**src/rtl/seq_detector_param_pkg.sv**
```systemverilog
// Shared types for the programmable serial pattern detector.
// Holds the FSM state encoding and the fill-counter width helper.
package seq_detector_param_pkg;

  typedef enum logic {
    ST_FILL  = 1'b0,
    ST_ARMED = 1'b1
  } det_state_t;

  function automatic int fill_w(input int n);
    return $clog2(n + 1);
  endfunction

endpackage

```
**src/rtl/seq_detector_param_if.sv**
```systemverilog
// Control/data bundle of seq_detector_param.
// master drives en/d/overlap/pat_load/pat_in/clr_cnt; slave drives results.
interface seq_detector_param_if #(
  parameter int PAT_LEN = 4,
  parameter int CNT_W   = 8
);
  logic               en;
  logic               d;
  logic               overlap;
  logic               pat_load;
  logic [PAT_LEN-1:0] pat_in;
  logic               clr_cnt;
  logic               match;
  logic [CNT_W-1:0]   match_cnt;
  logic               cnt_sat;
  logic               armed;

  modport master (
    output en, d, overlap, pat_load, pat_in, clr_cnt,
    input  match, match_cnt, cnt_sat, armed
  );

  modport slave (
    input  en, d, overlap, pat_load, pat_in, clr_cnt,
    output match, match_cnt, cnt_sat, armed
  );
endinterface

```
**src/rtl/seq_match_counter.sv**
```systemverilog
// Saturating match counter; clr wins but a same-cycle inc counts as one.
// Ports: clk, rst (async high), inc, clr -> cnt, sat (cnt is all-ones).
module seq_match_counter #(
  parameter int CNT_W = 8
) (
  input  logic             clk,
  input  logic             rst,
  input  logic             inc,
  input  logic             clr,
  output logic [CNT_W-1:0] cnt,
  output logic             sat
);

  logic [CNT_W-1:0] cnt_n;

  always_comb begin
    cnt_n = cnt;
    if (clr)
      cnt_n = inc ? CNT_W'(1) : '0;
    else if (inc && !(&cnt))
      cnt_n = cnt + CNT_W'(1);
  end

  // sat mirrors the saturated value, so it is sticky until clr.
  always_ff @(posedge clk or posedge rst) begin
    if (rst) begin
      cnt <= '0;
      sat <= 1'b0;
    end else begin
      cnt <= cnt_n;
      sat <= &cnt_n;
    end
  end

endmodule

```
**src/rtl/seq_detector_param.sv**
```systemverilog
// Run-time programmable serial pattern detector, registered match pulse.
// Ports: clk, rst (async high), bus (slave): en/d/overlap/pat_* in, match/cnt/armed out.
module seq_detector_param
  import seq_detector_param_pkg::*;
#(
  parameter int                 PAT_LEN     = 4,
  parameter int                 CNT_W       = 8,
  parameter logic [PAT_LEN-1:0] DEFAULT_PAT = 4'b1001
) (
  input  logic                clk,
  input  logic                rst,
  seq_detector_param_if.slave bus
);

  localparam int FW = fill_w(PAT_LEN);
  localparam logic [FW-1:0] FULL = FW'(PAT_LEN);

  det_state_t         state, state_n;
  logic [PAT_LEN-1:0] hist, hist_n, hist_sh;
  logic [PAT_LEN-1:0] pat, pat_n;
  logic [FW-1:0]      fill, fill_n, fill_inc;
  logic               hit;
  logic               match_q;

  assign hist_sh  = {hist[PAT_LEN-2:0], bus.d};
  assign fill_inc = (fill == FULL) ? fill : fill + FW'(1);

  // Pattern load beats en: the load-cycle bit is dropped.
  always_comb begin
    state_n = state;
    hist_n  = hist;
    pat_n   = pat;
    fill_n  = fill;
    hit     = 1'b0;
    if (bus.pat_load) begin
      pat_n   = bus.pat_in;
      fill_n  = '0;
      state_n = ST_FILL;
    end else if (bus.en) begin
      hist_n = hist_sh;
      fill_n = fill_inc;
      hit    = (fill_inc == FULL) && (hist_sh == pat);
      unique case (state)
        ST_FILL:  state_n = (fill_inc == FULL) ? ST_ARMED : ST_FILL;
        ST_ARMED: state_n = ST_ARMED;
      endcase
      // Non-overlapping: matched bits cannot seed the next match.
      if (hit && !bus.overlap) begin
        fill_n  = '0;
        state_n = ST_FILL;
      end
    end
  end

  always_ff @(posedge clk or posedge rst) begin
    if (rst) begin
      state   <= ST_FILL;
      hist    <= '0;
      pat     <= DEFAULT_PAT;
      fill    <= '0;
      match_q <= 1'b0;
    end else begin
      state   <= state_n;
      hist    <= hist_n;
      pat     <= pat_n;
      fill    <= fill_n;
      match_q <= hit;
    end
  end

  seq_match_counter #(
    .CNT_W (CNT_W)
  ) u_cnt (
    .clk (clk),
    .rst (rst),
    .inc (hit),
    .clr (bus.clr_cnt),
    .cnt (bus.match_cnt),
    .sat (bus.cnt_sat)
  );

  assign bus.match = match_q;
  assign bus.armed = (state == ST_ARMED);

endmodule

```
**src/flat_wrapper.sv**
```systemverilog
// flat-port wrapper written by rule: the top's interface ports become plain ports
module seq_detector_param_flat import seq_detector_param_pkg::*;
#(
  parameter int                 PAT_LEN     = 4,
  parameter int                 CNT_W       = 8,
  parameter logic [PAT_LEN-1:0] DEFAULT_PAT = 4'b1001
)
  (clk, rst, bus_en, bus_d, bus_overlap, bus_pat_load, bus_pat_in, bus_clr_cnt, bus_match, bus_match_cnt, bus_cnt_sat, bus_armed);
  seq_detector_param_if #(.PAT_LEN(PAT_LEN), .CNT_W(CNT_W)) bus_i ();
  input  logic clk;
  input  logic rst;
  input wire logic [$bits(bus_i.en)-1:0] bus_en;
  input wire logic [$bits(bus_i.d)-1:0] bus_d;
  input wire logic [$bits(bus_i.overlap)-1:0] bus_overlap;
  input wire logic [$bits(bus_i.pat_load)-1:0] bus_pat_load;
  input wire logic [$bits(bus_i.pat_in)-1:0] bus_pat_in;
  input wire logic [$bits(bus_i.clr_cnt)-1:0] bus_clr_cnt;
  output wire logic [$bits(bus_i.match)-1:0] bus_match;
  output wire logic [$bits(bus_i.match_cnt)-1:0] bus_match_cnt;
  output wire logic [$bits(bus_i.cnt_sat)-1:0] bus_cnt_sat;
  output wire logic [$bits(bus_i.armed)-1:0] bus_armed;
  assign bus_i.en = bus_en;
  assign bus_i.d = bus_d;
  assign bus_i.overlap = bus_overlap;
  assign bus_i.pat_load = bus_pat_load;
  assign bus_i.pat_in = bus_pat_in;
  assign bus_i.clr_cnt = bus_clr_cnt;
  assign bus_match = bus_i.match;
  assign bus_match_cnt = bus_i.match_cnt;
  assign bus_cnt_sat = bus_i.cnt_sat;
  assign bus_armed = bus_i.armed;
  seq_detector_param #(.PAT_LEN(PAT_LEN), .CNT_W(CNT_W), .DEFAULT_PAT(DEFAULT_PAT)) u_core (.clk(clk), .rst(rst), .bus(bus_i));
endmodule
```
**config.mk**
```make
export PLATFORM = ihp-sg13g2
export DESIGN_NAME = seq_detector_param_flat
export DESIGN_NICKNAME = d
export VERILOG_FILES = /design/src/rtl/seq_detector_param_pkg.sv /design/src/rtl/seq_detector_param_if.sv /design/src/rtl/seq_match_counter.sv /design/src/rtl/seq_detector_param.sv /design/src/flat_wrapper.sv
export SDC_FILE = /design/constraint.sdc
export NUM_CORES = 1
export LEC_CHECK = 0
export ABC_AREA = 0
export BUFFER_PORTS_ARGS = -buffer_cell sg13g2_buf_1
export CAP_MARGIN = 10
export CORE_MARGIN = 22
export CORE_UTILIZATION = 40
export CTS_CLUSTER_DIAMETER = 50
export DETAILED_ROUTE_END_ITERATION = 6
export SYNTH_ARGS = -nofsm -noshare
export SYNTH_HDL_FRONTEND = slang
export SYNTH_HIERARCHICAL = 1
export SYNTH_SLANG_ARGS = --single-unit
```
**constraint.sdc**
```tcl
create_clock -name clk -period 4 [get_ports clk]
set_input_delay 0.2 -clock clk [delete_from_list [all_inputs] [get_ports clk]]
set_output_delay 0.2 -clock clk [all_outputs]
set_load 0.05 [all_outputs]
```
==> results by group, run 1 <==
Die
  • Row cnt: 18
  • Total core area: 4740 um2
  • Boundary Pins: 22
  • Initial Util: between 40 and 50%
  • Die width: roughly 110 um
  • Die H: about 110 um
  • Tap Cells: 0
  • Die area: ~13000 um2

CTS
  • Inserted Clock Buffers: 5
  • CTS resizes: 0
  • Worst-path clk slew: 40 ps
  • CTS tree: done
  • Hold-fix buffers, CTS: 0
  • Worst skew pair latency: 190 ps
  • Root Driver: buf_4
  • Setup bufs post-CTS: 0
  • Clock Sink Count: 21
  • H-tree Lvls: 2
  • Longest Clk Path Bufs: 2

Timing
  • Slew headroom: 91.0%
  • Final Worst Setup Slack: 2440 ps
  • Post-layout min period: 1560 ps
  • Final Slew Violations: 0
  • Actual slew at the worst max-slew pin: about 230 ps
  • Setup Viol. Count Final: 0
  • Fin Setup TNS: 0 ps
  • RSZ-0062 raised after global routing: false
  • FMAX: between 600 and 700 MHz
  • Crit share post-route: 39.0%
  • Final hold violations: 0
  • Skew final: 1.74 ps
  • Pins over their fanout limit: 0

Logic synthesis
  • Net Count, Synth: 117
  • Top FF cell, synth: dfrbpq_1
  • Synth cell types: 29
  • Register bit total from synthesis: 21
  • Syn Area/Cell: around 18 um2
  • Seq/Total Area, Yosys: a little over half
  • Synth Cell Area: around 2000 um2
  • Post-synthesis cell count: approximately 110
  • Ys Warns: 5

Global routing
  • Gr ovfl total: 0
  • First-pass GRT wire length: between 5 and 6 mm
  • Largest net degree at the start of global routing: 9
  • Initial antenna violation count: 0
  • Vias in the first global route: ~870
  • Total GRT Usage: around 4%

Setup path
  • Cell chain of the critical path: nor2b_1 -> a22oi_1 -> nor4_1 -> buf_1 -> and3_1 -> a21oi_1 -> nor4_2
  • Crit path arrival time: approximately 1600 ps
  • Worst R2R Start: u_core/fill[1]
  • Setup crit start kind: flip-flop
  • Largest stage delay on the critical path: 250 ps
  • Setup crit end kind: flip-flop
  • Reg-to-reg setup timing slack: around 2400 ps
  • Required @ worst endpoint: approximately 4100 ps
  • Crit Path Class: flip-flop to flip-flop
  • Crit path launch: u_core/fill[1]
  • Worst r2r dst: u_core/u_cnt/sat
  • Slowest CP cell: nor4_1
  • Reg2reg path depth: 7
  • Critical path fanouts, max: 8

Worst hold path
  • Worst hold path depth: 2
  • Hold wc startpoint: bus_pat_in[0]
  • Worst hold-check path type: input pin to flip-flop
  • Hold EP: u_core/pat[0]

Drt
  • Drc violations: 0
  • Wire length on Metal3: 1.56 mm
  • Routed Antenna Nets: 0
  • First-pass iteration count of the detailed router: 4
  • Routed wl Metal4: about 36 um
  • Wirelength per Cell: approximately 24 um
  • WL Metal2: approximately 1.7 mm
  • DRT iter0 DRCs: 62
  • Vias: between 800 and 900
  • Routed wire length: about 3.3 mm
  • Vias per cell: 6.17

Finish
  • Antenna diode count: 0
  • Fillers: between 200 and 300
  • Share of layout cells above drive strength 1: ~7.3%
  • Multi-input gate area: ~840 um2
  • Area Growth Syn to Fin: 11.8%
  • Post-Layout Cell Count: approximately 140
  • Design area: around 2200 um2
  • Layout Nets: roughly 150
  • FF+latch area: 1030 um2

Place
  • Hpwl dp: 2.59 mm
  • Placed Cells: 129
  • Routability congestion estimate: about 0.50
  • Dpl ws: about 2400 ps
  • # port buffers: 21
  • Dpl cell area: between 2000 and 2500 um2

Power and ir drop
  • Pwr dens: a little under 200 nW/um2
  • LEAKAGE: 165 nW
  • VDD IR max: ~540 uV
  • Tot Pwr: around 430 uW

Job
  • Max Cap Violations: 0

Status
  • Run status: complete, no violations
## through the flow
stage | hold slack (ps) | util [%]
after floorplan | 277 | -
after global placement | 299 | 44.3
after detailed placement | 298 | 44.3
after CTS | 138 | 46.2
after global routing | 132 | 46.2
final | 145 | 46.2
## cell usage in the layout (no fill, tap or decap), types with 2 or more instances in the layout
cell type,count
and4_1,3
nand4_1,3
buf_4,5
xor2_1,3
nor2b_1,3
xnor2_1,3
nand3_1,5
nand2b_1,4
a22oi_1,2
buf_1,27
nand2_2,2
inv_1,9
nand2_1,4
nor3_1,6
nor4_2,2
nor2_1,6
and2_1,3
mux2_1,7
a21oi_1,10
dfrbpq_1,21
and3_1,3
## power by group
group	switching (mW)	total [mW]	internal (mW)
Clock	0.0463	0.0947	0.0482
Combinational	0.0155	0.0308	0.0152
Sequential	0.00620	0.304	0.297
Total	0.0680	0.429	0.361
## synth_stat cells, drive strengths merged (4+ instances only)
cell type	number	area share [%]
nand2	6	2.6
buf	4	2.8
nor3	6	2.8
inv	6	1.7
nand2b	4	1.9
mux2	7	6.5
dfrbpq	21	53
a21oi	11	5.4
nor2	6	2.2
nand3	5	2.3
## registers in the layout, summed over array words and instances (netlist names)
register / count
u_core/bus.armed: 1
u_core/bus.match: 1
u_core/fill: 3
u_core/hist: 3
u_core/pat: 4
u_core/u_cnt/cnt: 8
u_core/u_cnt/sat: 1
## critical path, delay by kind of cell, from the launching register on
family	cells	cell delay, ps
and+or+nand+nor	4	750
AOI/OAI and AO/OA	2	260
DFF	1	220
buffers and inverters	1	200
## worst max-delay path by stage
stage,slack [ps],end
2_1_floorplan,2450,u_core/u_cnt/sat
3_3_place_gp,2470,u_core/u_cnt/sat
3_5_place_dp,2410,u_core/u_cnt/sat
4_1_cts,2430,u_core/u_cnt/sat
5_1_grt,2260,u_core/u_cnt/sat
6_report,2440,u_core/u_cnt/sat
## per-layer routing
metal,share of wire [%],global-route usage [%],vias to the layer above
Metal2,52,9.93,379
Metal3,47,6.27,15
Metal1,-,-,451
Metal5,0,0,-
Metal4,1.1,0,0
## layout make-up
cell class | count | share of cell area [%]
inverters | 6 | 1.49
clock inverters | 3 | 0.747
clock buffers | 5 | 3.32
repair buffers | 27 | 8.96
multi-input cells | 75 | 38.4
flip-flops and latches | 21 | 47.1
## cell families (layout without fill, tap and decap cells)
| kind of cell | Yosys count | after routing | share of synthesized area, % |
|---|---|---|---|
| multiplexers | 7 | 7 | 6.49 |
| AO/OA/AOI/OAI | 15 | 15 | 7.70 |
| AND/OR/NAND/NOR | 47 | 47 | 24.3 |
| XOR/XNOR | 6 | 6 | 4.45 |
| flip-flops | 21 | 21 | 52.6 |
| buffers and inverters | 10 | 41 | 4.45 |
Power figures use the tool's default switching activity.
==> run 2: changes to the inputs <==
==> constraint.sdc (replaced) <==
create_clock -name clk -period 1.6 [get_ports clk]
set_input_delay 0.08 -clock clk [delete_from_list [all_inputs] [get_ports clk]]
set_output_delay 0.08 -clock clk [all_outputs]
set_load 0.05 [all_outputs]
==> run 2 against run 1 <==
  * Sequential power grew 150%
  * Highest routed layer unchanged
  * Largest cell class unchanged
  * First-iteration DRC count shrank 9.7%
  * Hold slack lost 120 ps
  * Combinational power grew 150%
  * Critical endpoint unchanged
  * Critical path depth shrank 1
  * Via count shrank 1.9%
  * Largest power group unchanged
  * Count of clock-buffer cells in the layout is the same
  * Core utilization grew 0.23 points
  * Total power grew to 2.5 times the previous value
  * Die area is the same
==> results by group, run 2 (synthesis gave the netlist of run 1 again) <==
Global routing
  • Most Crowded Layer GR: Metal2
  • Gr ovfl total: 0
  • Largest net degree at the start of global routing: 9
  • First-pass GRT wire length: between 5 and 6 mm
  • Total GRT Usage: around 4.1%
  • GRT Metal4 Usage: 0%
  • Metal2 usage: about 11%
  • Vias in the first global route: 855
  • Metal3 global-route usage: under 10%
  • Initial antenna violation count: 0

CTS
  • Root Driver: buf_4
  • Clock Sink Count: 21
  • Inserted Clock Buffers: 5
  • CTS resizes: 0
  • H-tree Lvls: 2
  • CTS tree: done
  • Setup bufs post-CTS: 0
  • Worst-path clk slew: about 40 ps
  • Hold-fix buffers, CTS: 0
  • Longest Clk Path Bufs: 2
  • Worst skew pair latency: between 150 and 200 ps

Timing
  • Hold_ws: about 26 ps
  • Pins over their fanout limit: 0
  • Slew headroom: between 90 and 100%
  • FMAX: about 730 MHz
  • Final hold violations: 0
  • Actual slew at the worst max-slew pin: between 200 and 250 ps
  • Crit share post-route: 85.8%
  • RSZ-0062 raised after global routing: false
  • Fin Setup TNS: 0 ps
  • Skew final: 2.15 ps
  • Setup Viol. Count Final: 0
  • Final Slew Violations: 0
  • Post-layout min period: around 1400 ps

Drt
  • First-pass iteration count of the detailed router: 4
  • Vias per cell: slightly above 6
  • Routed Antenna Nets: 0
  • Drc violations: 0
  • Vias: just over 800
  • Routed wire length: 3.49 mm
  • DRT iter0 DRCs: 56
  • Wirelength per Cell: roughly 25 um

Place
  • Hpwl dp: 2.72 mm
  • Dpl cell area: about 2100 um2
  • # port buffers: 21
  • Placed Cells: approximately 130
  • Routability congestion estimate: between 0.4 and 0.5

Finish
  • Commonest non-fill, non-tap cells in the layout: buf_1 (27), dfrbpq_1 (21), a21oi_1 (10), inv_1 (9), mux2_1 (7)
  • Top reg by flops: u_core/u_cnt/cnt
  • Design area: roughly 2200 um2
  • Fillers: 302
  • Antenna diode count: 0
  • Commonest non-fill, non-tap cell in the layout: buf_1
  • Area Growth Syn to Fin: 12.3%
  • Max reg flops: 8
  • Post-Layout Cell Count: about 140
  • Largest registers: u_core/u_cnt/cnt x8, u_core/pat x4
  • Share of layout cells above drive strength 1: under 10%
  • Layout Nets: roughly 150

Die
  • Total core area: approximately 4700 um2
  • Row cnt: 18
  • Initial Util: approximately two fifths
  • Boundary Pins: 22
  • Die area: between 10000 and 15000 um2
  • Die width: 114 um
  • Tap Cells: 0
  • Die H: 114 um

Power and ir drop
  • VDD IR max: roughly 4000 uV
  • Pwr dens: between 400 and 500 nW/um2
  • LEAKAGE: roughly 160 nW

Setup path
  • Setup crit start kind: flip-flop
  • Critical path fanouts, max: 7
  • CP most frequent cell: nor4_2
  • Slowest CP cell: and3_1
  • Cell chain of the critical path: nor2b_1 -> a22oi_1 -> nor4_2 -> and3_1 -> a21oi_1 -> nor4_2
  • Crit Path Class: flip-flop to flip-flop
  • Largest stage delay on the critical path: approximately 250 ps
  • Setup crit end kind: flip-flop
  • Required @ worst endpoint: between 1500 and 2000 ps
  • Crit path arrival time: approximately 1400 ps

Worst hold path
  • Worst hold-check path type: input pin to flip-flop

Status
  • Run status: complete, no violations

Job
  • Max Cap Violations: 0
## run 2: cell type report
type                    instances  area (um2)  area share [%]
clock buffers                   5        72.6            3.30
multi-input cells              75         851            38.7
clock inverters                 3        16.3           0.743
flip-flops and latches         21        1030            46.8
inverters                       6        32.7            1.49
repair buffers                 27         196            8.92
## run 2: final timing paths
| kind | to | startpoint | cells past startpoint | slack [ps] |
|---|---|---|---|---|
| worst max-delay path | u_core/u_cnt/sat | u_core/fill[1] | 6 | 230 |
| worst min-delay path | u_core/pat[0] | bus_pat_in[0] | 2 | 30 |
| worst max register to register | u_core/u_cnt/sat | u_core/fill[1] | 6 | 230 |
| worst min register to register | u_core/bus.armed | u_core/bus.armed | 2 | 310 |
| max in group asynchronous | u_core/hist[2] | rst | 3 | 1110 |
| min in group asynchronous | u_core/u_cnt/sat | rst | 2 | 100 |
## run 2: metrics by stage
step                util (%)  setup WS [ps]  power [mW]
floorplan                  -           88.0       0.822
global placement        44.3            232       0.841
detailed placement      44.3            139       0.843
CTS                     46.2            121        1.09
global route            46.4           95.8        1.12
finish                  46.4            228        1.08
## run 2: critical path: cells and delay by family (launching register included)
kind            cells  cell delay, ps
flops               1             230
simple gates        4             750
compound gates      2             260
## run 2: where the power goes
| group | internal [mW] | switching [mW] |
|---|---|---|
| clock | 0.121 | 0.121 |
| sequential | 0.743 | 0.0158 |
| combinational | 0.0380 | 0.0385 |
| total | 0.902 | 0.176 |
## run 2: routing by layer
| metal | vias up | wire [um] |
|---|---|---|
| Metal1 | 453 | - |
| Metal2 | 361 | 1940 |
| Metal3 | 15 | 1490 |
| Metal4 | 0 | 55 |
| Metal5 | - | 0 |
==> run 3: changes to the inputs <==
--- a/config.mk
+++ b/config.mk
@@ -5,7 +5,7 @@
 export SDC_FILE = /design/constraint.sdc
 export NUM_CORES = 1
 export LEC_CHECK = 0
-export ABC_AREA = 0
+export ABC_AREA = 1
 export BUFFER_PORTS_ARGS = -buffer_cell sg13g2_buf_1
 export CAP_MARGIN = 10
 export CORE_MARGIN = 22
==> run 3 against run 2 <==
  * Area after synthesis is 0.37% higher
  * Fmax up 1.8%
  * Sequential power rose by 4.0%
  * Sequential share of layout area increased by 0.35 points
  * Non-clock buffer count is 3 lower
  * First-iteration DRC count down 21%
  * Global-route usage decreased by 0.18 points
  * Count of clock-buffer cells in the layout stayed put
  * Clock skew shrank 0.52 ps
  * Cell area shrank 0.74%
  * Highest routed layer unchanged
==> results by group, run 3 <==
Status
  • Run status: complete, no violations

Timing
  • Post-layout min period: around 1300 ps
  • Setup Viol. Count Final: 0
  • Crit share post-route: ~84%
  • FMAX: roughly 740 MHz
  • Final hold violations: 0
  • Skew final: ~1.6 ps
  • Final Slew Violations: 0
  • Fin Setup TNS: 0 ps
  • Actual slew at the worst max-slew pin: approximately 240 ps
  • Pins over their fanout limit: 0
  • RSZ-0062 raised after global routing: false
  • Slew headroom: about nine tenths

Finish
  • Top reg by flops: u_core/u_cnt/cnt
  • Max reg flops: 8
  • Area Growth Syn to Fin: 11.1%
  • Largest registers: u_core/u_cnt/cnt x8, u_core/pat x4
  • Final core occ: between 40% and 50%
  • Antenna diode count: 0
  • Commonest non-fill, non-tap cells in the layout: buf_1 (24), inv_1 (21), dfrbpq_1 (21), nand2_1 (12), nor2_1 (9)
  • Fillers: slightly above 300
  • Commonest non-fill, non-tap cell in the layout: buf_1
  • Layout Nets: roughly 160
  • Share of layout cells above drive strength 1: 13.2%
  • FF+latch area: around 1000 um2
  • Multi-input gate area: 773 um2

Die
  • Boundary Pins: 22
  • Tap Cells: 0
  • Initial Util: 41.5%
  • Total core area: 4740 um2
  • Die H: between 100 and 150 um
  • Row cnt: 18
  • Die width: around 110 um
  • Die area: roughly 13000 um2

Place
  • Routability congestion estimate: 0.501
  • Hpwl dp: around 2.5 mm
  • # port buffers: 21

Setup path
  • Critical path fanouts, max: 8
  • Worst R2R Start: u_core/fill[1]
  • Crit path arrival time: between 1000 and 1500 ps
  • Required @ worst endpoint: 1680 ps
  • Setup crit start kind: flip-flop
  • Crit path launch: u_core/fill[1]
  • Crit Path Class: flip-flop to flip-flop
  • Setup crit end kind: flip-flop

Power and ir drop
  • Cell-internal power: 934 uW
  • Switching pwr: between 200 and 250 uW
  • Sequential Power Share: between 60% and 70%
  • Sw frac: 18.1%
  • Clock share of power: 21.1%
  • LEAKAGE: 164 nW
  • Pwr dens: 523 nW/um2
  • VDD IR max: ~2800 uV
  • Logic pwr share: under 10%

Drt
  • Drc violations: 0
  • Routed wire length: approximately 3.2 mm
  • Routed Antenna Nets: 0
  • DRT iter0 DRCs: 44
  • Vias: between 800 and 900
  • Vias per cell: approximately 5.5
  • First-pass iteration count of the detailed router: 4
  • Wirelength per Cell: around 21 um

Logic synthesis
  • Synth cell types: 24
  • Net Count, Synth: roughly 130
  • Seq/Total Area, Yosys: 52.4%
  • Synth cell count leaders: dfrbpq_1 (21), inv_1 (18), nand2_1 (12)
  • Most common cell in the netlist: dfrbpq_1
  • Ranking of synthesized cells by area: dfrbpq_1 (52%), inv_1 (5.0%), nand2_1 (4.4%), nor2_2 (3.9%), nor2_1 (3.3%)
  • Register bit total from synthesis: 21
  • Synth top area share: a little over half
  • Syn Area/Cell: about 16 um2
  • Post-synthesis cell count: 120
  • Synth area leader: dfrbpq_1
  • Ys Warns: 5
  • Top FF cell, synth: dfrbpq_1
  • Synth Cell Area: 1960 um2

CTS
  • Clock Sink Count: 21
  • Worst skew pair latency: approximately 190 ps
  • Inserted Clock Buffers: 5
  • CTS tree: done
  • Worst-path clk slew: 40 ps
  • Longest Clk Path Bufs: 2
  • Setup bufs post-CTS: 0
  • CTS resizes: 0
  • H-tree Lvls: 2
  • Hold-fix buffers, CTS: 0
  • Root Driver: buf_4

Global routing
  • Largest net degree at the start of global routing: 9
  • Initial antenna violation count: 0
  • Total GRT Usage: under 10%
  • Vias in the first global route: about 900
  • First-pass GRT wire length: between 5 and 6 mm
  • Gr ovfl total: 0

Worst hold path
  • Hold wc startpoint: bus_pat_in[0]
  • Worst hold-check path type: input pin to flip-flop

Job
  • Max Cap Violations: 0
run 3: worst paths after layout:
kind,cells after the start,slack [ps],end
min,2,20,u_core/pat[0]
max in group asynchronous,3,1110,u_core/pat[0]
min in group asynchronous,2,100,u_core/u_cnt/sat
max,11,250,u_core/u_cnt/sat
max reg2reg,11,250,u_core/u_cnt/sat
min reg2reg,2,310,u_core/pat[0]
run 3: through the flow:
stage                     hold slack, ps  setup WS [ps]  total power, mW  std cells  cell area [um2]
final                               22.8            252             1.14        151             2180
after detailed placement             223            285            0.907        143             2090
after CTS                           16.2            267             1.15        151             2180
after global placement               211            314            0.903        143             2090
after floorplan                      133            426            0.883        120             1960
after global routing                12.4            133             1.19        151             2180
run 3: power groups by stage:
stage	Clock, mW	Combinational, mW	Sequential, mW
2_1_floorplan	0	0.0844	0.798
3_3_place_gp	0	0.107	0.796
3_5_place_dp	0	0.109	0.797
4_1_cts	0.249	0.111	0.789
5_1_grt	0.273	0.124	0.793
6_report	0.241	0.111	0.789
run 3: cell type report:
class                           count  share of cell area [%]
Sequential cell                    21                    47.2
Multi-Input combinational cell     78                    35.4
Timing Repair Buffer               24                    7.99
Inverter                           20                    5.32
Clock buffer                        5                    3.33
Clock inverter                      3                   0.749
run 3: metal layers:
metal	vias up	track usage, %	routed length, um
Metal2	370	10.7	1810
Metal4	0	0	5
Metal3	3	5.65	1390
Metal5	-	0	0
Metal1	452	-	-
run 3: kinds of logic (layout without fill, tap and decap cells):
kind of cell | after synthesis | in the layout | share of synthesized area (%)
buffers and inverters | 21 | 52 | 8.23
AO/OA/AOI/OAI | 11 | 11 | 5.17
AND/OR/NAND/NOR | 58 | 58 | 27.0
XOR/XNOR | 6 | 6 | 4.44
flip-flops | 21 | 21 | 52.4
multiplexers | 3 | 3 | 2.77
run 3: worst max-delay path: stages (launching register included):
cell and delay [ps]:
dfrbpq_1 230, nand2_2 90, nor2b_2 70, nor2_2 50, nor2_2 70, and3_1 210, nand3_1 170, nand2b_1 90
nand2b_1 70, nor2_1 60, nand2_1 70, nor2_2 50
